The PDK used here is ASAP7 with modified .lib files: the timing, capacitance and power values were changed, while the .lef, .gds and wire RC files are unchanged. All results below are for the modified .lib, and differ from what the original PDK gives.

## config.mk

```make
export PLATFORM = asap7
export DESIGN_NAME = scale_demux_buf
export DESIGN_NICKNAME = d
export VERILOG_FILES = /design/src/rtl/mux_pkg.sv /design/src/rtl/demux_fifo2.sv /design/src/rtl/scale_demux_buf.sv
export SDC_FILE = /design/constraint.sdc
export NUM_CORES = 1
export LEC_CHECK = 0
export BC_NLDM_LIB_FILES = /design/modified/asap7sc7p5t_AO_RVT_FF_nldm_211120.lib /design/modified/asap7sc7p5t_INVBUF_RVT_FF_nldm_220122.lib /design/modified/asap7sc7p5t_OA_RVT_FF_nldm_211120.lib /design/modified/asap7sc7p5t_SIMPLE_RVT_FF_nldm_211120.lib /design/modified/asap7sc7p5t_SEQ_RVT_FF_nldm_220123.lib
export BUFFER_PORTS_ARGS = -buffer_cell BUFx2_ASAP7_75t_R
export CAP_MARGIN = 20
export CELL_PAD_IN_SITES_DETAIL_PLACEMENT = 1
export CELL_PAD_IN_SITES_GLOBAL_PLACEMENT = 1
export CORE_ASPECT_RATIO = 0.8
export CORE_MARGIN = 1.2
export CORE_UTILIZATION = 48
export CORNER = BC
export CTS_BUF_LIST = BUFx16f_ASAP7_75t_R
export CTS_CLUSTER_SIZE = 12
export DETAILED_ROUTE_END_ITERATION = 8
export GPL_TIMING_DRIVEN = 0
export PLACE_DENSITY_LB_ADDON = 0.15
export RECOVER_POWER = 100
export SYNTH_ARGS = -nofsm -noshare
export SYNTH_HDL_FRONTEND = slang
export SYNTH_HIERARCHICAL = 1
export SYNTH_MINIMUM_KEEP_SIZE = 0
export SYNTH_SLANG_ARGS = --single-unit
export TNS_END_PERCENT = 100
```

## constraint.sdc

```tcl
# times in ps, capacitances in fF
create_clock -name clk -period 931 [get_ports clk]
set_input_delay 232.75 -clock clk [delete_from_list [all_inputs] [get_ports clk]]
set_output_delay 232.75 -clock clk [all_outputs]
set_load 1 [all_outputs]
```

## src/rtl/mux_pkg.sv

```systemverilog
// Shared constants for the stream mux/demux family.
// scale_demux_buf reads the destination codes, the buffer depth and the
// transfer-counter width from here.
package mux_pkg;

  // Destination codes carried on in_sel
  localparam logic SEL_A = 1'b0;
  localparam logic SEL_B = 1'b1;

  // Entries held by each per-output buffer
  localparam int DEMUX_DEPTH = 2;

  // Width of the optional per-output transfer counters
  localparam int DEMUX_CNT_W = 16;

  // Occupancy value at which a per-output buffer is full
  function automatic logic [1:0] demux_full_occ();
    return 2'(DEMUX_DEPTH);
  endfunction

endpackage

```

## src/rtl/demux_fifo2.sv

```systemverilog
// Two-entry FIFO with a registered head.
// rdata is driven directly from the head register, so it holds its value
// while the consumer stalls. After reset rdata reads 0.
// Handshake: a word is written when push is high and full is low; the head
// is removed when pop is high and valid is high. Either request is ignored
// when its qualifier is low, so the caller may drive them unqualified.
module demux_fifo2
  import mux_pkg::*;
#(
  parameter int size = 32
) (
  input  logic            clk,
  input  logic            rst,
  input  logic            push,
  input  logic [size-1:0] wdata,
  output logic            full,
  input  logic            pop,
  output logic            valid,
  output logic [size-1:0] rdata
);

  logic [1:0]      r_cnt;
  logic [size-1:0] r_head;
  logic [size-1:0] r_tail;

  logic            w_push;
  logic            w_pop;

  assign full   = (r_cnt == demux_full_occ());
  assign valid  = (r_cnt != 2'd0);
  assign rdata  = r_head;

  assign w_push = push & ~full;
  assign w_pop  = pop & valid;

  // Occupancy and storage update; the head register always holds the oldest word
  always_ff @(posedge clk) begin
    if (rst) begin
      r_cnt  <= 2'd0;
      r_head <= '0;
      r_tail <= '0;
    end else begin
      case ({w_push, w_pop})
        2'b10: begin
          // Write into the first free slot
          if (r_cnt == 2'd0) begin
            r_head <= wdata;
          end else begin
            r_tail <= wdata;
          end
          r_cnt <= r_cnt + 2'd1;
        end
        2'b01: begin
          // Advance the second word into the head; a lone head just goes stale
          if (r_cnt == 2'd2) begin
            r_head <= r_tail;
          end
          r_cnt <= r_cnt - 2'd1;
        end
        2'b11: begin
          // Only reachable with one entry: the new word replaces the departing head
          r_head <= wdata;
        end
        default: begin
        end
      endcase
    end
  end

endmodule

```

## src/rtl/scale_demux_buf.sv

```systemverilog
// Registered 1-to-2 stream demultiplexer with a 2-entry buffer per output.
// Each input word goes to output a (in_sel = 0) or output b (in_sel = 1).
// A stalled sink only blocks words addressed to it.
// Optional feature: define SCALE_DEMUX_CNT_EN to add the a_cnt/b_cnt
// transfer counters, one increment per pop, wrapping at 16 bits.
//
// Handshake (all three streams): a transfer happens on a rising edge where
// valid and ready are both high. in_ready depends only on in_sel and the
// selected buffer's state, never on in_valid. An output's data is stable
// while its valid is high and ready is low.
module scale_demux_buf
  import mux_pkg::*;
#(
  parameter int size = 32
) (
  input  logic                   clk,
  input  logic                   rst,
  input  logic                   in_valid,
  output logic                   in_ready,
  input  logic [size-1:0]        in_data,
  input  logic                   in_sel,
  output logic                   a_valid,
  input  logic                   a_ready,
  output logic [size-1:0]        a_data,
  output logic                   b_valid,
  input  logic                   b_ready,
  output logic [size-1:0]        b_data
`ifdef SCALE_DEMUX_CNT_EN
  ,
  output logic [DEMUX_CNT_W-1:0] a_cnt,
  output logic [DEMUX_CNT_W-1:0] b_cnt
`endif
);

  logic w_a_full;
  logic w_b_full;
  logic w_accept;
  logic w_push_a;
  logic w_push_b;
  logic w_pop_a;
  logic w_pop_b;

  // Ready reflects only the buffer the current word is addressed to
  assign in_ready = (in_sel == SEL_B) ? ~w_b_full : ~w_a_full;
  assign w_accept = in_valid & in_ready;
  assign w_push_a = w_accept & (in_sel == SEL_A);
  assign w_push_b = w_accept & (in_sel == SEL_B);
  assign w_pop_a  = a_valid & a_ready;
  assign w_pop_b  = b_valid & b_ready;

  demux_fifo2 #(
    .size (size)
  ) u_fifo_a (
    .clk   (clk),
    .rst   (rst),
    .push  (w_push_a),
    .wdata (in_data),
    .full  (w_a_full),
    .pop   (w_pop_a),
    .valid (a_valid),
    .rdata (a_data)
  );

  demux_fifo2 #(
    .size (size)
  ) u_fifo_b (
    .clk   (clk),
    .rst   (rst),
    .push  (w_push_b),
    .wdata (in_data),
    .full  (w_b_full),
    .pop   (w_pop_b),
    .valid (b_valid),
    .rdata (b_data)
  );

`ifdef SCALE_DEMUX_CNT_EN
  logic [DEMUX_CNT_W-1:0] r_a_cnt;
  logic [DEMUX_CNT_W-1:0] r_b_cnt;

  // Count completed output transfers; natural wrap at the counter width
  always_ff @(posedge clk) begin
    if (rst) begin
      r_a_cnt <= '0;
      r_b_cnt <= '0;
    end else begin
      if (w_pop_a) begin
        r_a_cnt <= r_a_cnt + 1'b1;
      end
      if (w_pop_b) begin
        r_b_cnt <= r_b_cnt + 1'b1;
      end
    end
  end

  assign a_cnt = r_a_cnt;
  assign b_cnt = r_b_cnt;
`endif

endmodule

```

## asap7_excerpts/config.mk

```make
# From asap7/config.mk (excerpt)
# The design's config.mk overrides what is set with ?=.
export DONT_USE_CELLS          = *x1p*_ASAP7* *xp*_ASAP7*
export DONT_USE_CELLS          += SDF* ICG*
export IO_PLACER_H             ?= M4
export IO_PLACER_V             ?= M5
export MIN_ROUTING_LAYER       ?= M2
export MIN_CLK_ROUTING_LAYER   ?= M4
export MAX_ROUTING_LAYER       ?= M7
```

## asap7_excerpts/tech.lef

```lef
# From asap7/lef/asap7_tech_1x_201209.lef (excerpt)
LAYER M1
  TYPE ROUTING ;
  DIRECTION VERTICAL ;
  PITCH 0.036 ;
  WIDTH 0.018 ;
END M1
LAYER M2
  TYPE ROUTING ;
  DIRECTION HORIZONTAL ;
  WIDTH 0.018 ;
  PITCH 0.045 0.036 ;
END M2
LAYER M3
  TYPE ROUTING ;
  DIRECTION VERTICAL ;
  PITCH 0.036 ;
  WIDTH 0.018 ;
END M3
LAYER M4
  TYPE ROUTING ;
  DIRECTION HORIZONTAL ;
  PITCH 0.048 ;
  WIDTH 0.024 ;
END M4
LAYER M5
  TYPE ROUTING ;
  DIRECTION VERTICAL ;
  PITCH 0.048 ;
  WIDTH 0.024 ;
END M5
LAYER M6
  TYPE ROUTING ;
  DIRECTION HORIZONTAL ;
  PITCH 0.064 ;
  WIDTH 0.032 ;
END M6
LAYER M7
  TYPE ROUTING ;
  DIRECTION VERTICAL ;
  PITCH 0.064 ;
  WIDTH 0.032 ;
  TYPE ROUTING ;
  DIRECTION VERTICAL ;
END M7
# From asap7/lef/asap7sc7p5t_28_R_1x_220121a.lef (excerpt)
SITE asap7sc7p5t
  CLASS CORE ;
  SIZE 0.054 BY 0.270 ;
END asap7sc7p5t
```

## asap7_excerpts/setRC.tcl

```tcl
# From asap7/setRC.tcl (excerpt)
# kohm/um and fF/um, for estimates until the routed wires are extracted.
set_layer_rc -layer M2 -resistance 4.62311E-02 -capacitance 1.84542E-01
set_layer_rc -layer M3 -resistance 3.63251E-02 -capacitance 1.53955E-01
set_layer_rc -layer M4 -resistance 2.03083E-02 -capacitance 1.89434E-01
set_layer_rc -layer M5 -resistance 1.93005E-02 -capacitance 1.71593E-01
set_layer_rc -layer M6 -resistance 1.18619E-02 -capacitance 1.76146E-01
set_layer_rc -layer M7 -resistance 1.25311E-02 -capacitance 1.47030E-01
set_wire_rc -signal -resistance 3.23151E-02 -capacitance 1.73323E-01
set_wire_rc -clock -resistance 5.13971E-02 -capacitance 1.44549E-01
```

## asap7_excerpts/modified/cells.lib

```liberty
/* modified .lib: these are not the original PDK's values */
/* An excerpt, not the whole library; the values are the modified ones that the flow read. It holds,
   for a selection of cell families, the type with the most instances after synthesis of run 1. Some
   cells of the worst setup path after synthesis of run 1 are included. Some of that path's arcs
   have their delay table, with only the index points near the path's slews and loads. Where several
   tables fit an arc's edges, the slowest sets its delay; tables that set no delay on this path are
   left out. Further tables are examples, with their first few index points only. Units and nominal
   conditions, the same in each file, are given once. Everything else is left out. */
/* /design/modified/asap7sc7p5t_AO_RVT_FF_nldm_211120.lib (modified) */
library (asap7sc7p5t_AO_RVT_FF_nldm_211120) {
  delay_model : table_lookup;
  capacitive_load_unit (1,ff);
  leakage_power_unit : "1pW";
  time_unit : "1ps";
  voltage_unit : "1V";
  nom_voltage : 0.77;
  lu_table_template (delay_template_7x7_x1) {
    variable_1 : input_net_transition;
    variable_2 : total_output_net_capacitance;
  }
  cell (AO21x1_ASAP7_75t_R) {
    area : 0.08748;
    pin (Y) {
      direction : output;
      function : "(A1 * A2) + (B)";
      max_capacitance : 46.08;
      timing () {
        related_pin : "B";
        timing_sense : positive_unate;
        timing_type : combinational;
        when : "(!A1 * A2)";
        cell_fall (delay_template_7x7_x1) {
          index_1 ("5, 10, 20");
          index_2 ("0.72, 1.44");
          values ( \
            "25.7757, 29.5305", \
            "27.6932, 31.4509", \
            "31.2856, 35.0806" \
          );
        }
      }
    }
    pin (A1) {
      direction : input;
      capacitance : 0.682009;
      rise_capacitance : 0.682009;
      fall_capacitance : 0.672757;
    }
    pin (A2) {
      direction : input;
      capacitance : 0.69759;
      rise_capacitance : 0.69759;
      fall_capacitance : 0.697401;
    }
    pin (B) {
      direction : input;
      capacitance : 0.697909;
      rise_capacitance : 0.6895;
      fall_capacitance : 0.697909;
    }
  }
  cell (AO32x1_ASAP7_75t_R) {
    area : 0.11664;
    leakage_power () {
      value : 177.498;
    }
    pin (Y) {
      direction : output;
      function : "(A1 * A2 * A3) + (B1 * B2)";
      max_capacitance : 46.08;
    }
    pin (A1) {
      direction : input;
      capacitance : 0.611526;
      rise_capacitance : 0.606136;
      fall_capacitance : 0.611526;
    }
    pin (A2) {
      direction : input;
      capacitance : 0.516711;
      rise_capacitance : 0.516711;
      fall_capacitance : 0.513027;
    }
    pin (A3) {
      direction : input;
      capacitance : 0.569193;
      rise_capacitance : 0.569193;
      fall_capacitance : 0.565215;
    }
    pin (B1) {
      direction : input;
      capacitance : 0.5345;
      rise_capacitance : 0.533675;
      fall_capacitance : 0.5345;
    }
    pin (B2) {
      direction : input;
      capacitance : 0.487398;
      rise_capacitance : 0.487398;
      fall_capacitance : 0.481751;
    }
  }
  cell (AOI22x1_ASAP7_75t_R) {
    area : 0.1458;
    pin (Y) {
      direction : output;
      function : "(!A1 * !B1) + (!A1 * !B2) + (!A2 * !B1) + (!A2 * !B2)";
      max_capacitance : 46.08;
      timing () {
        related_pin : "B1";
        timing_sense : negative_unate;
        timing_type : combinational;
        when : "(!A1 * A2 * B2)";
        cell_rise (delay_template_7x7_x1) {
          index_1 ("10, 20");
          index_2 ("2.88, 5.76");
          values ( \
            "27.7892, 40.393", \
            "31.9346, 44.5807" \
          );
        }
      }
    }
    pin (A1) {
      direction : input;
      capacitance : 1.3188;
      rise_capacitance : 1.3188;
      fall_capacitance : 1.30011;
    }
    pin (A2) {
      direction : input;
      capacitance : 1.46846;
      rise_capacitance : 1.46846;
      fall_capacitance : 1.46798;
    }
    pin (B1) {
      direction : input;
      capacitance : 1.21351;
      rise_capacitance : 1.21271;
      fall_capacitance : 1.21351;
    }
    pin (B2) {
      direction : input;
      capacitance : 1.37342;
      rise_capacitance : 1.35735;
      fall_capacitance : 1.37342;
    }
  }
}
/* /design/modified/asap7sc7p5t_INVBUF_RVT_FF_nldm_220122.lib (modified) */
library (asap7sc7p5t_INVBUF_RVT_FF_nldm_211120) {
  lu_table_template (delay_template_7x7_x1) {
    variable_1 : input_net_transition;
    variable_2 : total_output_net_capacitance;
  }
  cell (BUFx2_ASAP7_75t_R) {
    area : 0.0729;
    leakage_power () {
      value : 198.311;
    }
    pin (Y) {
      direction : output;
      function : "A";
      max_capacitance : 92.16;
      timing () {
        related_pin : "A";
        timing_sense : positive_unate;
        timing_type : combinational;
        cell_fall (delay_template_7x7_x1) {
          index_1 ("40, 80");
          index_2 ("2.88, 5.76, 11.52, 23.04");
          values ( \
            "42.9476, 49.6084, 61.4885, 84.4103", \
            "54.5154, 61.3596, 73.5687, 96.4296" \
          );
        }
      }
    }
    pin (A) {
      direction : input;
      capacitance : 0.750155;
      rise_capacitance : 0.750155;
      fall_capacitance : 0.749718;
    }
  }
  cell (INVx1_ASAP7_75t_R) {
    area : 0.04374;
    leakage_power () {
      value : 44.358;
    }
    pin (Y) {
      direction : output;
      function : "!A";
      max_capacitance : 46.08;
      timing () {
        related_pin : "A";
        timing_sense : negative_unate;
        timing_type : combinational;
        cell_rise (delay_template_7x7_x1) {
          index_1 ("5, 10, 20");
          index_2 ("0.72, 1.44");
          values ( \
            "6.07471, 8.38454", \
            "7.80342, 10.3514", \
            "10.2499, 13.6344" \
          );
        }
      }
    }
    pin (A) {
      direction : input;
      capacitance : 0.64953;
      rise_capacitance : 0.649494;
      fall_capacitance : 0.64953;
    }
  }
}
/* /design/modified/asap7sc7p5t_OA_RVT_FF_nldm_211120.lib (modified) */
library (asap7sc7p5t_OA_RVT_FF_nldm_211120) {
  lu_table_template (delay_template_7x7_x1) {
    variable_1 : input_net_transition;
    variable_2 : total_output_net_capacitance;
  }
  power_lut_template (power_template_7x7_x1) {
    variable_1 : input_transition_time;
    variable_2 : total_output_net_capacitance;
  }
  cell (OA211x2_ASAP7_75t_R) {
    area : 0.11664;
    leakage_power () {
      value : 143.93;
    }
    pin (Y) {
      direction : output;
      function : "(A1 * B * C) + (A2 * B * C)";
      max_capacitance : 92.16;
      timing () {
        related_pin : "A1";
        timing_sense : positive_unate;
        timing_type : combinational;
        cell_rise (delay_template_7x7_x1) {
          index_1 ("5, 10, 20");
          index_2 ("1.44, 2.88");
          values ( \
            "19.1654, 22.0211", \
            "20.5709, 23.3318", \
            "23.277, 26.1049" \
          );
        }
      }
      internal_power () {
        related_pin : "C";
        when : "(!A1 * A2 * B)";
        rise_power (power_template_7x7_x1) {
          index_1 ("5, 10");
          index_2 ("1.44, 2.88, 5.76");
          values ( \
            "0.210428, 0.215929, 0.224396", \
            "0.208476, 0.213791, 0.222331" \
          );
        }
      }
    }
    pin (A1) {
      direction : input;
      capacitance : 0.503284;
      rise_capacitance : 0.499074;
      fall_capacitance : 0.503284;
    }
    pin (A2) {
      direction : input;
      capacitance : 0.53049;
      rise_capacitance : 0.530162;
      fall_capacitance : 0.53049;
    }
    pin (B) {
      direction : input;
      capacitance : 0.406426;
      rise_capacitance : 0.406426;
      fall_capacitance : 0.400171;
    }
    pin (C) {
      direction : input;
      capacitance : 0.415953;
      rise_capacitance : 0.415953;
      fall_capacitance : 0.408402;
    }
  }
}
/* /design/modified/asap7sc7p5t_SIMPLE_RVT_FF_nldm_211120.lib (modified) */
library (asap7sc7p5t_SIMPLE_RVT_FF_nldm_250407) {
  lu_table_template (delay_template_7x7) {
    variable_1 : input_net_transition;
    variable_2 : total_output_net_capacitance;
  }
  power_lut_template (power_template_7x7) {
    variable_1 : input_transition_time;
    variable_2 : total_output_net_capacitance;
  }
  cell (AND2x2_ASAP7_75t_R) {
    area : 0.08748;
    cell_leakage_power : 148.965;
    leakage_power () {
      value : 148.965;
    }
    pin (Y) {
      direction : output;
      function : "(A * B)";
      max_capacitance : 92.16;
    }
    pin (A) {
      direction : input;
      capacitance : 0.684288;
      rise_capacitance : 0.684288;
      fall_capacitance : 0.670626;
    }
    pin (B) {
      direction : input;
      capacitance : 0.698183;
      rise_capacitance : 0.697128;
      fall_capacitance : 0.698183;
    }
  }
  cell (AND3x1_ASAP7_75t_R) {
    area : 0.08748;
    pin (Y) {
      direction : output;
      function : "(A * B * C)";
      max_capacitance : 46.08;
      timing () {
        related_pin : "C";
        timing_sense : positive_unate;
        timing_type : combinational;
        cell_fall (delay_template_7x7) {
          index_1 ("5, 10");
          index_2 ("1.44, 2.88, 5.76, 11.52");
          values ( \
            "18.0564, 22.8227, 31.9576, 49.987", \
            "20.3225, 25.0988, 34.2368, 52.2806" \
          );
        }
      }
    }
    pin (A) {
      direction : input;
      capacitance : 0.79052;
      rise_capacitance : 0.789431;
      fall_capacitance : 0.79052;
    }
    pin (B) {
      direction : input;
      capacitance : 0.741061;
      rise_capacitance : 0.741061;
      fall_capacitance : 0.727544;
    }
    pin (C) {
      direction : input;
      capacitance : 0.780955;
      rise_capacitance : 0.780955;
      fall_capacitance : 0.766508;
    }
  }
  cell (NAND2x1_ASAP7_75t_R) {
    area : 0.08748;
    cell_leakage_power : 111.725;
    leakage_power () {
      value : 111.725;
    }
    pin (Y) {
      direction : output;
      function : "(!A) + (!B)";
      max_capacitance : 46.08;
      timing () {
        related_pin : "A";
        timing_sense : negative_unate;
        timing_type : combinational;
        cell_rise (delay_template_7x7) {
          index_1 ("5, 10");
          index_2 ("0.72, 1.44, 2.88");
          values ( \
            "7.75494, 9.7572, 13.6493", \
            "9.39398, 11.4082, 15.3268" \
          );
        }
      }
      internal_power () {
        related_pin : "B";
        rise_power (power_template_7x7) {
          index_1 ("5, 10, 20");
          index_2 ("0.72, 1.44");
          values ( \
            "0.419567, 0.458722", \
            "0.38267, 0.416641", \
            "0.369626, 0.389949" \
          );
        }
      }
    }
    pin (A) {
      direction : input;
      capacitance : 0.992662;
      rise_capacitance : 0.992662;
      fall_capacitance : 0.961685;
    }
    pin (B) {
      direction : input;
      capacitance : 0.994106;
      rise_capacitance : 0.992625;
      fall_capacitance : 0.994106;
    }
  }
  cell (NOR2x2_ASAP7_75t_R) {
    area : 0.1458;
    cell_leakage_power : 210.104;
    leakage_power () {
      value : 210.104;
    }
    pin (Y) {
      direction : output;
      function : "(!A * !B)";
      max_capacitance : 92.16;
      timing () {
        related_pin : "B";
        timing_sense : negative_unate;
        timing_type : combinational;
        cell_fall (delay_template_7x7) {
          index_1 ("20, 40, 80");
          index_2 ("2.88, 5.76, 11.52");
          values ( \
            "21.4886, 29.289, 42.1829", \
            "27.2492, 37.4472, 53.4259", \
            "34.955, 48.4028, 69.4859" \
          );
        }
      }
    }
    pin (A) {
      direction : input;
      capacitance : 2.42456;
      rise_capacitance : 2.3446;
      fall_capacitance : 2.42456;
    }
    pin (B) {
      direction : input;
      capacitance : 2.56057;
      rise_capacitance : 2.56057;
      fall_capacitance : 2.55571;
    }
  }
  cell (OR2x2_ASAP7_75t_R) {
    area : 0.08748;
    cell_leakage_power : 203.986;
    leakage_power () {
      value : 203.986;
    }
    pin (Y) {
      direction : output;
      function : "(A) + (B)";
      max_capacitance : 92.16;
      timing () {
        related_pin : "A";
        timing_sense : positive_unate;
        timing_type : combinational;
        cell_rise (delay_template_7x7) {
          index_1 ("5, 10, 20");
          index_2 ("1.44, 2.88, 5.76");
          values ( \
            "22.2826, 25.9568, 32.4341", \
            "24.7173, 28.382, 34.8713", \
            "29.306, 32.9706, 39.4427" \
          );
        }
      }
    }
    pin (A) {
      direction : input;
      capacitance : 0.752096;
      rise_capacitance : 0.735579;
      fall_capacitance : 0.752096;
    }
    pin (B) {
      direction : input;
      capacitance : 0.749375;
      rise_capacitance : 0.749375;
      fall_capacitance : 0.748627;
    }
  }
}
/* /design/modified/asap7sc7p5t_SEQ_RVT_FF_nldm_220123.lib (modified) */
library (asap7sc7p5t_SEQ_RVT_FF_nldm_220123) {
  lu_table_template (delay_template_7x7) {
    variable_1 : input_net_transition;
    variable_2 : total_output_net_capacitance;
  }
  power_lut_template (passive_power_template_7x1) {
    variable_1 : input_transition_time;
  }
  cell (DFFHQNx1_ASAP7_75t_R) {
    area : 0.2916;
    leakage_power () {
      value : 275.777;
    }
    pin (QN) {
      direction : output;
      function : "IQN";
      max_capacitance : 46.08;
      timing () {
        related_pin : "CLK";
        timing_sense : non_unate;
        timing_type : rising_edge;
        cell_rise (delay_template_7x7) {
          index_1 ("5, 10");
          index_2 ("0.72, 1.44");
          values ( \
            "53.6703, 58.9671", \
            "56.1712, 61.4047" \
          );
        }
      }
    }
    pin (CLK) {
      direction : input;
      capacitance : 0.568991;
      rise_capacitance : 0.564019;
      fall_capacitance : 0.568991;
      internal_power () {
        when : "(!D * !QN)";
        fall_power (passive_power_template_7x1) {
          index_1 ("5, 10, 20");
          values ( \
            "1.00002, 0.991943, 0.984759" \
          );
        }
      }
    }
    pin (D) {
      direction : input;
      capacitance : 0.677272;
      rise_capacitance : 0.677272;
      fall_capacitance : 0.674989;
    }
    ff (IQN,IQNN) {
      clocked_on : "CLK";
      next_state : "!D";
    }
  }
}
```

(results with the modified .lib)
# ---- Word-level counts from Yosys, hierarchy flattened
# Cells that the tools add are included.
dict set report totals {
  regBits 132
  out_inout_bits 67
  word_cells 57
}
dict set report classes {
  n_addsub 4
  n_eq_ne 12
  mux 9
  n_bitwise 14
  n_reduce_logical 12
}
# cell count
set op_table {}
lappend op_table {{$pmux 32 s3} 2}
lappend op_table {{$mux 32} 4}
lappend op_table {{$eq 2x2->1 const B} 6}
lappend op_table {{$and 1x1->1} 9}
lappend op_table {{$ne 2x1->1 const B} 4}
lappend op_table {{$pmux 2 s2} 2}
lappend op_table {{$reduce_bool 2->1} 4}
lappend op_table {{$reduce_and 3->1} 2}
lappend op_table {{$reduce_bool 3->1} 2}
lappend op_table {{$not 1->1} 5}
lappend op_table {{$add 2x1->2 const B} 2}
lappend op_table {{$eq 2x1->1 const B} 2}
lappend op_table {{$logic_not 2->1} 2}
lappend op_table {{$reduce_and 2->1} 2}
lappend op_table {{$sub 2x1->2 const B} 2}
lappend op_table {{$mux 1} 1}

# ---- Logic depth before layout (Yosys ltp)
# Gate-level depths: netlist of run 1.
dict set report logic_depth {
  word_depth 9
  mapped_depth 10
}

# ---- Hierarchy
# Netlist of run 1, hierarchy kept.
# mod instances cells_per_inst area_each_um2 seq_area_each_um2
set modules_own_cells {}
lappend modules_own_cells {demux_fifo2 2 301 39.964 19.246}
lappend modules_own_cells {scale_demux_buf 1 9 0.700 0.000}

# ---- Worst setup path after synthesis of run 1
# OpenSTA, ideal clock, no wires.
dict set report synth_timing {
  kind {input to register}
  start {in in_valid}
  end {reg u_fifo_b.r_head[0] (netlist: u_fifo_b/rdata[0])}
  arrival_time_ps 482.4
  setup_slack_ps 429.6
  stages 7
  n_path_buf 1
  cell_sequence {AND3x1 -> AND2x2 -> AO21x1 -> AOI22x1 -> NOR2x2 -> BUFx2 -> AO32x1}
}
dict set report synth_via {
  elab_chain_cells 6
  word_cells_on_any_way 11
  classes_between {eq/ne: 5; mux: 1; bitwise: 3; reduce/logical: 2}
}
# element line
set synth_rtl {}
lappend synth_rtl {{start, declared} scale_demux_buf.sv:18} ;# input logic in_valid,
lappend synth_rtl {{$and 1x1->1 *} scale_demux_buf.sv:45} ;# assign w_accept = in_valid & in_ready;
lappend synth_rtl {{$and 1x1->1 *} scale_demux_buf.sv:47} ;# assign w_push_b = w_accept & (in_sel == SEL_B);
lappend synth_rtl {{$and 1x1->1 *} demux_fifo2.sv:33} ;# assign w_push = push & ~full;
lappend synth_rtl {{$eq 2x1->1 / $eq 2x2->1 (equally long branches)} demux_fifo2.sv:43} ;# case ({w_push, w_pop})
lappend synth_rtl {{$ne 2x1->1 (no line) / $reduce_bool 3->1 (equally long branches)} -}
lappend synth_rtl {{$reduce_and 3->1 (no line)} -}
lappend synth_rtl {{end signal, assigned} demux_fifo2.sv:47} ;# r_head <= wdata;
lappend synth_rtl {{end signal, assigned} demux_fifo2.sv:56} ;# r_head <= r_tail;
lappend synth_rtl {{end signal, assigned} demux_fifo2.sv:62} ;# r_head <= wdata;
lappend synth_rtl {{end, declared} demux_fifo2.sv:23} ;# logic [size-1:0] r_head;
# Every way passes the cells marked *; elsewhere a longest branch is shown, timed or not.
# A chain may end at the register's enable or synchronous reset.

# ---- Worst setup path in the final report of run 1
dict set report layout_timing {
  start {in in_sel}
  end {out in_ready}
}
dict set report layout_via {
  elab_chain_cells 1
}
# element line
set layout_rtl {}
lappend layout_rtl {{start, declared} scale_demux_buf.sv:21} ;# input logic in_sel,
lappend layout_rtl {{$mux 1} scale_demux_buf.sv:44} ;# assign in_ready = (in_sel == SEL_B) ? ~w_b_full : ~w_a_full;
lappend layout_rtl {{end, declared} scale_demux_buf.sv:19} ;# output logic in_ready,
# Every way passes these cells.

# ---- Cells and area after synthesis of run 1, for the excerpt's cell types
# cell count total_area_um2
set synth_cells_by_type {}
lappend synth_cells_by_type {DFFHQNx1 132 38.491}
lappend synth_cells_by_type {NAND2x1 131 11.460}
lappend synth_cells_by_type {INVx1 76 3.324}
lappend synth_cells_by_type {OA211x2 68 7.932}
lappend synth_cells_by_type {AO32x1 64 7.465}
lappend synth_cells_by_type {OR2x2 64 5.599}
lappend synth_cells_by_type {BUFx2 44 3.208}
lappend synth_cells_by_type {AND2x2 8 0.700}
lappend synth_cells_by_type {AND3x1 3 0.262}
lappend synth_cells_by_type {AOI22x1 2 0.292}
lappend synth_cells_by_type {NOR2x2 2 0.292}
lappend synth_cells_by_type {AO21x1 2 0.175}
lappend synth_cells_by_type {{other types (6)} 15 1.429}
lappend synth_cells_by_type {total 611 80.627}

# ---- Worst setup path after synthesis of run 1, arc by arc
# OpenSTA, ideal clock, no wires.
dict set report synth_path_start {
  kind {input to register}
  port_arrival_ps 232.8
}
# cell pins edge_in_out input_slew_ps fanout load_cap_fF cell_delay_ps
set synth_path_arcs {}
lappend synth_path_arcs {AND3x1 {C to Y} {fall to fall} 0.0 5 4.43 25.5}
lappend synth_path_arcs {AND2x2 {B to Y} {fall to fall} 31.9 1 0.70 27.6}
lappend synth_path_arcs {AO21x1 {B to Y} {fall to fall} 9.1 1 1.21 29.9}
lappend synth_path_arcs {AOI22x1 {B1 to Y} {fall to rise} 16.8 3 4.60 38.2}
lappend synth_path_arcs {NOR2x2 {B to Y} {rise to fall} 69.6 5 3.47 35.5}
lappend synth_path_arcs {BUFx2 {A to Y} {fall to fall} 42.8 10 6.12 51.2}
lappend synth_path_arcs {AO32x1 {A1 to Y} {fall to fall} 32.4 1 0.67 41.9}
dict set report synth_path_end {
  arrival_time_ps 482.4
  required_time_ps 912.0
  setup_slack_ps 429.6
}

(results with the modified .lib)
==> impl_results.md, run 1 <==
- Status: complete, no violations
- Worst setup margin: around 390 ps
- GPL Wtd Cong: approximately 0.54
- CP Max Fanout: 4
- Drt drc: 0
- Avg Cell Area, Syn: around 0.13 µm²
- # IOs: about 110
- Sequential fraction of the synthesis area: 47.74%
- Setup repair after global routing missed its margin: false
- Xor-xnor portion of the synthesized cell area: 0%
- Area delta synth->final: 20.54%
- Ys async rst share: 0%
- Pleak: between 100 and 150 nW
- Cell area after synthesis: 80.63 µm²
- Compound-gate portion of the synthesized area: ~21%
- Fin crit share: 58.17%
- ANT nets after route: 0
- Minimum clock period: roughly 540 ps
- Setup violators final: 0
- Top-count cell post-synth: DFFHQNx1
- Core Area: ~160 µm²
- Critical path arrival: around 310 ps
- Layout Nets: 772
- TNS Setup: 0 ps
- Dpl ws: roughly 360 ps
- Global route overflow: 0
- Slowest-stage cell, CP: BUFx2
- Main combinational cell family by area after synthesis: simple AND/OR/NAND/NOR gates
- Peak supply drop: ~3.1 mV
- Worst Tran Pin Value: 87.48 ps
- Share of post-route cells with drive strength above 1: a little over two fifths
- # resized after CTS: 0
- Post-synth top area cell: DFFHQNx1
- Worst path required time: roughly 700 ps
- Filler cell count: roughly 1200
- Simple-Gate Fraction of Synth Area: 23.27%
- Routed vias: 5980
- Adder-cell area share of the yosys netlist: 0%
- Critical Path Source Type: input port
- Row count: between 40 and 50
- CTS Hold Bufs: 0
- Total of max-cap violations: 0
- Number of synthesized register bits: between 100 and 150
- Cell breakdown of the critical path: BUFx2, NAND2x1, OA21x2, BUFx2
- Worst-path clk slew: around 17 ps
- Starting density of the core: 49.31%
- Total power: approximately 0.75 mW
- Ys Warns: 34
- Die Ht: 13.99 µm
- Fmax: about 1800 MHz
- Die ar.: roughly 240 µm²
- Yosys top cell area share: between 40% and 50%
- Drt via density: about 7
- Synth Instances: 611
- Final Hold Fails: 0
- Final WL: between 1500 and 2000 µm
- H-tree Lvls: 4
- Iteration-0 DRC Markers: around 170
- Max incr delay on CP: between 20 and 25 ps
- Longest Clk Path Bufs: 2
- Number of global-route vias before repair: 5903
- TritonRoute pass-1 iters: 4
- Area contributors post-synth: DFFHQNx1, NAND2x1, OA211x2, AO32x1, OR2x2
- DP Wirelength: ~1400 µm
- Final core occ: about 59%
- Fin Hold WS: ~73 ps
- Largest net degree at the start of global routing: 17
- TritonCTS Buffers: 17
- TritonCTS clock tree: built
- Post-CTS Setup Bufs: 0
- WL/cell: 2.270 µm
- Worst Skew: 6.270 ps
- Max-slew violations: 0
- IO Port Bufs: 104
- CTS root buf: BUFx16f
- Crit-path most repeated cell: BUFx2
- Rel. slew slack: 72.66%
- Delay-heaviest family, CP: buffers and inverters
- Mapped Nets: 649
- Synth Flop Type: DFFHQNx1
- Global-route wire length before repair: roughly 2900 µm
- Clk sinks: roughly 130
- Synth top cells by count: DFFHQNx1, NAND2x1, INVx1
- PwrDens: around 7700 nW/µm²
- Diode count: 0
- Buffers and inverters on the worst path: 2
- Die Wd: roughly 17 µm
- Synth unique cells: 18
- Crit Path Class: in2out
- Worst Setup End Kind: output pin
- Global-route usage over all layers: around a tenth
- Worst-Skew Late Latency: ~90 ps
- Hold Crit Class: reg2reg
[kinds of logic (layout without fill, tap and decap cells)]
| group | after synthesis | after routing |
|---|---|---|
| simple gates | 213 | 213 |
| buf+inv | 123 | 258 |
| flops | 132 | 132 |
| compound gates | 143 | 143 |
[metal layers]
metal / up-vias / track usage, % / routed length [µm]
M1: 2315 / - / -
M2: 3255 / 22.20 / 782
M3: 341 / 19.59 / 885
M4: 69 / 3.151 / 150
M5: 0 / 3.246 / 66
M6: 0 / 0 / 0
M7: - / 0 / 0
[flip-flops by register name, summed over array words and instances, names as in the netlist]
name,cells
u_fifo_a/r_tail,32
u_fifo_a/rdata,32
u_fifo_b/r_tail,32
u_fifo_b/rdata,32
u_fifo_a/r_cnt,2
u_fifo_b/r_cnt,2
[where the power goes]
| part | total (mW) | switching [mW] | internal, mW |
|---|---|---|---|
| clock network | 0.358 | 0.115 | 0.242 |
| registers | 0.322 | 0.00577 | 0.316 |
| logic | 0.0699 | 0.0323 | 0.0375 |
| total | 0.749 | 0.153 | 0.596 |
[final cells by class]
type                            count  area (µm²)  area share (%)
Buffer                             46       3.353           3.450
Clock buffer                       18       5.774           5.941
Clock inverter                     13      0.9331          0.9601
Inverter                           77       3.368           3.465
Multi-Input combinational cell    356       35.24           36.26
Sequential cell                   132       38.49           39.60
Tap cell                           84       2.449           2.520
Timing Repair Buffer              104       7.582           7.801
[worst reg2reg max path: stages, from the launching register on]
cell and delay (ps):
DFFHQNx1 89, AND2x2 39, INVx1 12, AND3x1 43, AND2x2 30, AO21x1 24, AOI22x1 30, NOR2x1 63
BUFx2 63, AO32x1 49
[final timing paths]
path,startpoint,to,slack (ps),cells after the start
setup / recovery,in_sel,in_ready,389,4
hold / removal,u_fifo_b/rdata[16]$_SDFFE_PP0P_,u_fifo_b/rdata[16]$_SDFFE_PP0P_,73,2
setup reg to reg,u_fifo_a/r_cnt[0]$_SDFFE_PP0P_,u_fifo_a/rdata[3]$_SDFFE_PP0P_,468,9
hold reg to reg,u_fifo_b/rdata[16]$_SDFFE_PP0P_,u_fifo_b/rdata[16]$_SDFFE_PP0P_,73,2
[layout by cell type, fill, tap and decap left out, drive strengths merged]
cell,count
AND3,4
AOI22,2
AND2,8
DFFHQN,132
NAND2,131
AO32,64
OA211,68
OA21,5
BUF,168
OR3,4
AO21,2
NOR2,2
AOI21,2
OR2,64
INV,90
[through the flow]
stage                     cells  instance area [µm²]
final                       830                97.19
after floorplan             611                80.63
after detailed placement    799                90.66
after global routing        830                97.19
after CTS                   830                97.37
after global placement      799                90.66
Note: power is estimated with default switching activity, not from simulation.
==> inputs of run 2 (changes only) <==
--- a/config.mk
+++ b/config.mk
@@ -5,6 +5,7 @@
 export SDC_FILE = /design/constraint.sdc
 export NUM_CORES = 1
 export LEC_CHECK = 0
+export ABC_AREA = 1
 export BC_NLDM_LIB_FILES = /design/modified/asap7sc7p5t_AO_RVT_FF_nldm_211120.lib /design/modified/asap7sc7p5t_INVBUF_RVT_FF_nldm_220122.lib /design/modified/asap7sc7p5t_OA_RVT_FF_nldm_211120.lib /design/modified/asap7sc7p5t_SIMPLE_RVT_FF_nldm_211120.lib /design/modified/asap7sc7p5t_SEQ_RVT_FF_nldm_220123.lib
 export BUFFER_PORTS_ARGS = -buffer_cell BUFx2_ASAP7_75t_R
 export CAP_MARGIN = 20
@@ -12,7 +13,7 @@
 export CELL_PAD_IN_SITES_GLOBAL_PLACEMENT = 1
 export CORE_ASPECT_RATIO = 0.8
 export CORE_MARGIN = 1.2
-export CORE_UTILIZATION = 48
+export CORE_UTILIZATION = 45
 export CORNER = BC
 export CTS_BUF_LIST = BUFx16f_ASAP7_75t_R
 export CTS_CLUSTER_SIZE = 12
==> constraint.sdc (replaced) <==
# times in ps, capacitances in fF
create_clock -name clk -period 563 [get_ports clk]
set_input_delay 140.75 -clock clk [delete_from_list [all_inputs] [get_ports clk]]
set_output_delay 140.75 -clock clk [all_outputs]
set_load 1 [all_outputs]
(results with the modified .lib)
==> impl_results.md, run 2 <==
- Reg power frac: between 30 and 40%
- H-tree Lvls: 4
- Clk sinks: between 100 and 150
- Yosys top cell area share: 34.80%
- Longest Clk Path Bufs: 2
- Worst Tran Pin Value: between 90 and 100 ps
- TritonCTS clock tree: built
- Worst path required time: ~420 ps
- Clock share of power: between 30% and 40%
- Drt via density: just under 6
- Area contributors post-synth: DFFHQNx1, OAI21x1, INVx1, NAND2x1, OA21x2
- TritonCTS Buffers: 17
- Fmax: about 2200 MHz
- Critical path arrival: around 300 ps
- Crit Path Class: reg2out
- DP Cell Count: roughly 1200
- Die ar.: ~330 µm²
- DP Wirelength: between 1500 and 2000 µm
- Peak supply drop: between 5 and 6 mV
- Total of max-cap violations: 0
- Multi-input gate area: around 47 µm²
- Reg2reg end: u_fifo_a/rdata[20]$_SDFFE_PP0P_
- IO Port Bufs: 104
- Pleak: 135.5 nW
- Area delta synth->final: 15.17%
- Min-Delay Endpoint: u_fifo_b/rdata[24]$_SDFFE_PP0P_
- Mapped Nets: 1067
- Internal power: 1.321 mW
- Number of synthesized register bits: between 100 and 150
- Worst r2r path cells: 13
- # resized after CTS: 0
- Iteration-0 DRC Markers: 52
- CP Max Fanout: 6
- TritonRoute pass-1 iters: 3
- Routed vias: around 7500
- Ys Warns: 34
- Worst-path clk slew: between 15 and 20 ps
- ANT nets after route: 0
- Hold path depth: 3
- Top-count cell post-synth: INVx1
- Avg Cell Area, Syn: about 0.11 µm²
- Number of global-route vias before repair: 7535
- Total power: about 1.9 mW
- Minimum clock period: ~440 ps
- Sequential fraction of the synthesis area: a little over a third
- RR Startpoint: u_fifo_a/r_cnt[1]$_SDFFE_PP0P_
- Hold Crit Class: reg2reg
- Worst-Skew Late Latency: roughly 100 ps
- PwrDens: ~15000 nW/µm²
- Synth Instances: approximately 1000
- TNS Setup: 0 ps
- Post-CTS Setup Bufs: 0
- Cell area after synthesis: ~110 µm²
- Final Hold Fails: 0
- R2R Setup Slk: about 160 ps
- Starting density of the core: roughly 46%
- Setup violators final: 0
- Drt drc: 0
- Fin crit share: about four fifths
- Global-route wire length before repair: approximately 3700 µm
- Synth unique cells: 17
- Diode count: 0
- Status: complete, no violations
- WL/cell: about 1.8 µm
- Finished Layout Cells: ~1300
- Worst Skew: 17.28 ps
- Synth top cells by count: INVx1, OAI21x1, DFFHQNx1
- Share of post-route cells with drive strength above 1: ~29%
- Placed Area: ~120 µm²
- Synth Flop Type: DFFHQNx1
- Core Area: ~240 µm²
- Post-synth top area cell: DFFHQNx1
- Most frequent cells in the layout: INVx1, OAI21x1, BUFx2
- Row count: between 50 and 60
- Layout Nets: roughly 1200
- Largest net degree at the start of global routing: 17
- Filler cell count: ~1900
- Global-route usage over all layers: around 9%
- Ys async rst share: 0%
- Die Wd: 19.93 µm
- Setup repair after global routing missed its margin: false
- Final instance area: around 130 µm²
- Psw: between 0.5 and 0.6 mW
- Min-Delay Startpoint: u_fifo_b/r_tail[24]$_SDFFE_PP0P_
- Commonest non-fill, non-tap cell in the layout: INVx1
- Global route overflow: 0
- Switching fraction of total power: between 30% and 40%
- Final core occ: 53.04%
- Final WL: about 2300 µm
- Rel. slew slack: between 60% and 70%
- GPL Wtd Cong: 0.5300
- Logic pwr share: slightly above 30%
- # IOs: roughly 110
- Critical Path Source Type: register
- CTS root buf: BUFx16f
- Worst Setup End Kind: output pin
- CTS Hold Bufs: 0
- Max-slew violations: 0
- Seq. cell area: approximately 38 µm²
- Die Ht: between 15 and 20 µm
[run 2: routing by layer]
layer  wire length (µm)  share of wire (%)  GRT usage [%]  up-vias
M1                    -                  -              -     3208
M2                 1033                 45          21.48     4004
M3                 1036                 45          16.91      210
M4                  130                5.7          2.542       65
M5                   76                3.3          2.424        0
M6                    0                  0              0        0
M7                    0                  0              0        -
[run 2: area by class of cell]
cell class                      instances  share of cell area, %
Tap cell                              102                  2.335
Buffer                                 52                  4.028
Sequential cell                       132                  30.21
Multi-Input combinational cell        426                  36.67
Clock inverter                         13                 0.6638
Timing Repair Buffer                  104                  5.951
Clock buffer                           19                  4.784
Inverter                              419                  15.36
[run 2: stage by stage]
stage	setup slack [ps]	hold slack (ps)
global route	110.7	57.08
floorplan	237.0	64.27
detailed placement	182.5	65.82
finish	118.4	50.82
global placement	186.5	65.51
CTS	119.4	60.39
[run 2: logic make-up after synthesis]
family                 after synthesis  synth area share, %
buffers and inverters              471                22.87
XOR/XNOR                             2               0.2900
AO/OA/AOI/OAI                      331                34.01
flip-flops                         132                34.80
AND/OR/NAND/NOR                     93                8.040
[run 2: power by group through the flow]
stage	registers, mW	clock network, mW	logic (mW)
finish	0.692	0.618	0.589
detailed placement	0.712	0	0.602
CTS	0.693	0.621	0.604
global route	0.695	0.636	0.627
global placement	0.711	0	0.597
floorplan	0.709	0	0.469
[run 2: worst max-delay path, stage by stage (launching register included)]
cell      delay (ps)
DFFHQNx1          97
OR2x2             44
INVx1              7
INVx1             13
NAND2x1           10
OAI21x1            6
BUFx2             26
[run 2: worst max path at each step]
stage / start / end / cells after the start
global route: u_fifo_b/r_cnt[1]$_SDFFE_PP0P_ / in_ready / 6
global placement: in_sel / u_fifo_a/rdata[15]$_SDFFE_PP0P_ / 12
finish: u_fifo_b/r_cnt[1]$_SDFFE_PP0P_ / in_ready / 6
CTS: u_fifo_b/r_cnt[1]$_SDFFE_PP0P_ / in_ready / 6
floorplan: u_fifo_a/r_cnt[1]$_SDFFE_PP0P_ / u_fifo_a/rdata[0]$_SDFFE_PP0P_ / 13
detailed placement: in_sel / u_fifo_a/rdata[15]$_SDFFE_PP0P_ / 12
==> inputs of run 3 (changes only) <==
--- a/config.mk
+++ b/config.mk
@@ -13,7 +13,7 @@
 export CELL_PAD_IN_SITES_GLOBAL_PLACEMENT = 1
 export CORE_ASPECT_RATIO = 0.8
 export CORE_MARGIN = 1.2
-export CORE_UTILIZATION = 45
+export CORE_UTILIZATION = 41
 export CORNER = BC
 export CTS_BUF_LIST = BUFx16f_ASAP7_75t_R
 export CTS_CLUSTER_SIZE = 12
==> constraint.sdc (replaced) <==
# times in ps, capacitances in fF
create_clock -name clk -period 380 [get_ports clk]
set_input_delay 95 -clock clk [delete_from_list [all_inputs] [get_ports clk]]
set_output_delay 95 -clock clk [all_outputs]
set_load 1 [all_outputs]
(results with the modified .lib)
==> impl_results.md, run 3 (same netlist as run 2, synthesis figures left out) <==
- Starting density of the core: 42.23%
- Worst Tran Pin Value: 92.49 ps
- Largest net degree at the start of global routing: 17
- Status: complete, no violations
- Die ar.: roughly 350 µm²
- Final WL: 2287 µm
- Crit Path Class: reg2out
- Iteration-0 DRC Markers: 71
- Total of max-cap violations: 0
- TritonCTS clock tree: built
- Diode count: 0
- Global-route usage over all layers: 8.164%
- PwrDens: 22100 nW/µm²
- Worst Skew: approximately 10 ps
- Commonest non-fill, non-tap cell in the layout: INVx1
- Fin crit share: a little over nine tenths
- TritonRoute pass-1 iters: 4
- TNS Setup: 0 ps
- Pleak: 136.9 nW
- Worst r2r path cells: 14
- Critical Path Source Type: register
- Longest Clk Path Bufs: 2
- DRT M2 WL: between 1000 and 1500 µm
- Rel. slew slack: ~70%
- Number of global-route vias before repair: 7412
- Hold path depth: 4
- Setup violators final: 0
- Minimum clock period: about 370 ps
- Drt via density: about 5.9
- Worst-path clk slew: ~19 ps
- Area delta synth->final: 16.53%
- Worst-Skew Late Latency: between 90 and 100 ps
- ANT nets after route: 0
- Critical path arrival: ~270 ps
- WL/cell: 1.797 µm
- Layout Nets: around 1200
- Routed wl M3: approximately 1100 µm
- Die Ht: around 17 µm
- Max-slew violations: 0
- Worst path required time: ~290 ps
- Final core occ: 49.21%
- Die Wd: roughly 21 µm
- Hold Crit Class: in2reg
- TritonCTS Buffers: 17
- Setup repair after global routing missed its margin: false
- Clk sinks: 132
- Final Hold Fails: 0
- Peak supply drop: roughly 8.0 mV
- Drt drc: 0
- Total power: between 2 and 3 mW
- Global-route wire length before repair: ~3700 µm
- GPL Wtd Cong: approximately 0.52
- CTS root buf: BUFx16f
- IO Port Bufs: 104
- Global route overflow: 0
- DP Wirelength: between 1500 and 2000 µm
- CP Max Fanout: 3
- Worst Setup End Kind: output pin
- Row count: 53
- Fmax: roughly 2700 MHz
- Core Area: 262.0 µm²
- Routed vias: approximately 7500
- # IOs: 105
- H-tree Lvls: 4
- Most frequent cells in the layout: INVx1, OAI21x1, DFFHQNx1
- CTS Hold Bufs: 0
- Wire length on M4: 107 µm
- Share of post-route cells with drive strength above 1: between 20% and 30%
[run 3: area by class of cell]
type | instances | area, µm²
inverters | 419 | 19.54
repair buffers | 106 | 7.742
clock inverters | 13 | 2.114
clock buffers | 19 | 6.094
flip-flops and latches | 132 | 38.52
plain buffers | 52 | 5.205
fillers | 1983 | 133.1
well taps | 106 | 3.091
multi-input cells | 426 | 46.60
[run 3: worst paths after layout]
kind                                                       start                               end  slack (ps)
worst max-delay path              u_fifo_b/r_cnt[0]$_SDFFE_PP0P_                          in_ready          10
worst min-delay path                                 in_data[28]  u_fifo_a/r_tail[28]$_SDFFE_PP0P_          34
worst max register to register    u_fifo_a/r_cnt[1]$_SDFFE_PP0P_   u_fifo_a/rdata[29]$_SDFFE_PP0P_          16
worst min register to register  u_fifo_b/r_tail[31]$_SDFFE_PP0P_   u_fifo_b/rdata[31]$_SDFFE_PP0P_          58
[run 3: metal layers]
layer	up-vias	share of wire [%]	track usage, %
M7	-	0	0
M6	0	0	0
M5	0	2.8	2.063
M4	69	4.7	2.090
M3	213	46	16.02
M2	4011	46	19.49
M1	3212	-	-
[run 3: repair_timing]
item / CTS / global route
endpoints found under the setup margin: 1 / 0
setup buffers: 2 / 0
gates resized for setup: 2 / 0
[run 3: stage by stage]
| stage | cell area (µm²) | setup slack [ps] | std cells | hold slack (ps) |
|---|---|---|---|---|
| final | 128.9 | 10.44 | 1273 | 34.48 |
| after global routing | 128.9 | 2.926 | 1273 | 33.58 |
| after CTS | 129.7 | 6.155 | 1273 | 30.28 |
| after detailed placement | 121.3 | 19.29 | 1239 | 65.94 |
| after global placement | 121.3 | 22.15 | 1239 | 65.54 |
| after floorplan | 110.6 | 53.95 | 1029 | 64.27 |
[run 3: critical path, stage by stage (launching register included)]
cell	delay [ps]
DFFHQNx1	71
INVx2	15
OR2x2	30
INVx1	8
INVx1	12
NAND2x1	12
OAI21x1	9
BUFx2	25
[run 3: where the power goes]
part           leakage [nW]  internal [mW]  switching [mW]
clock                  15.5          0.636           0.318
sequential             39.6          0.976          0.0459
combinational          81.9          0.354           0.519
total                   137           1.97           0.883
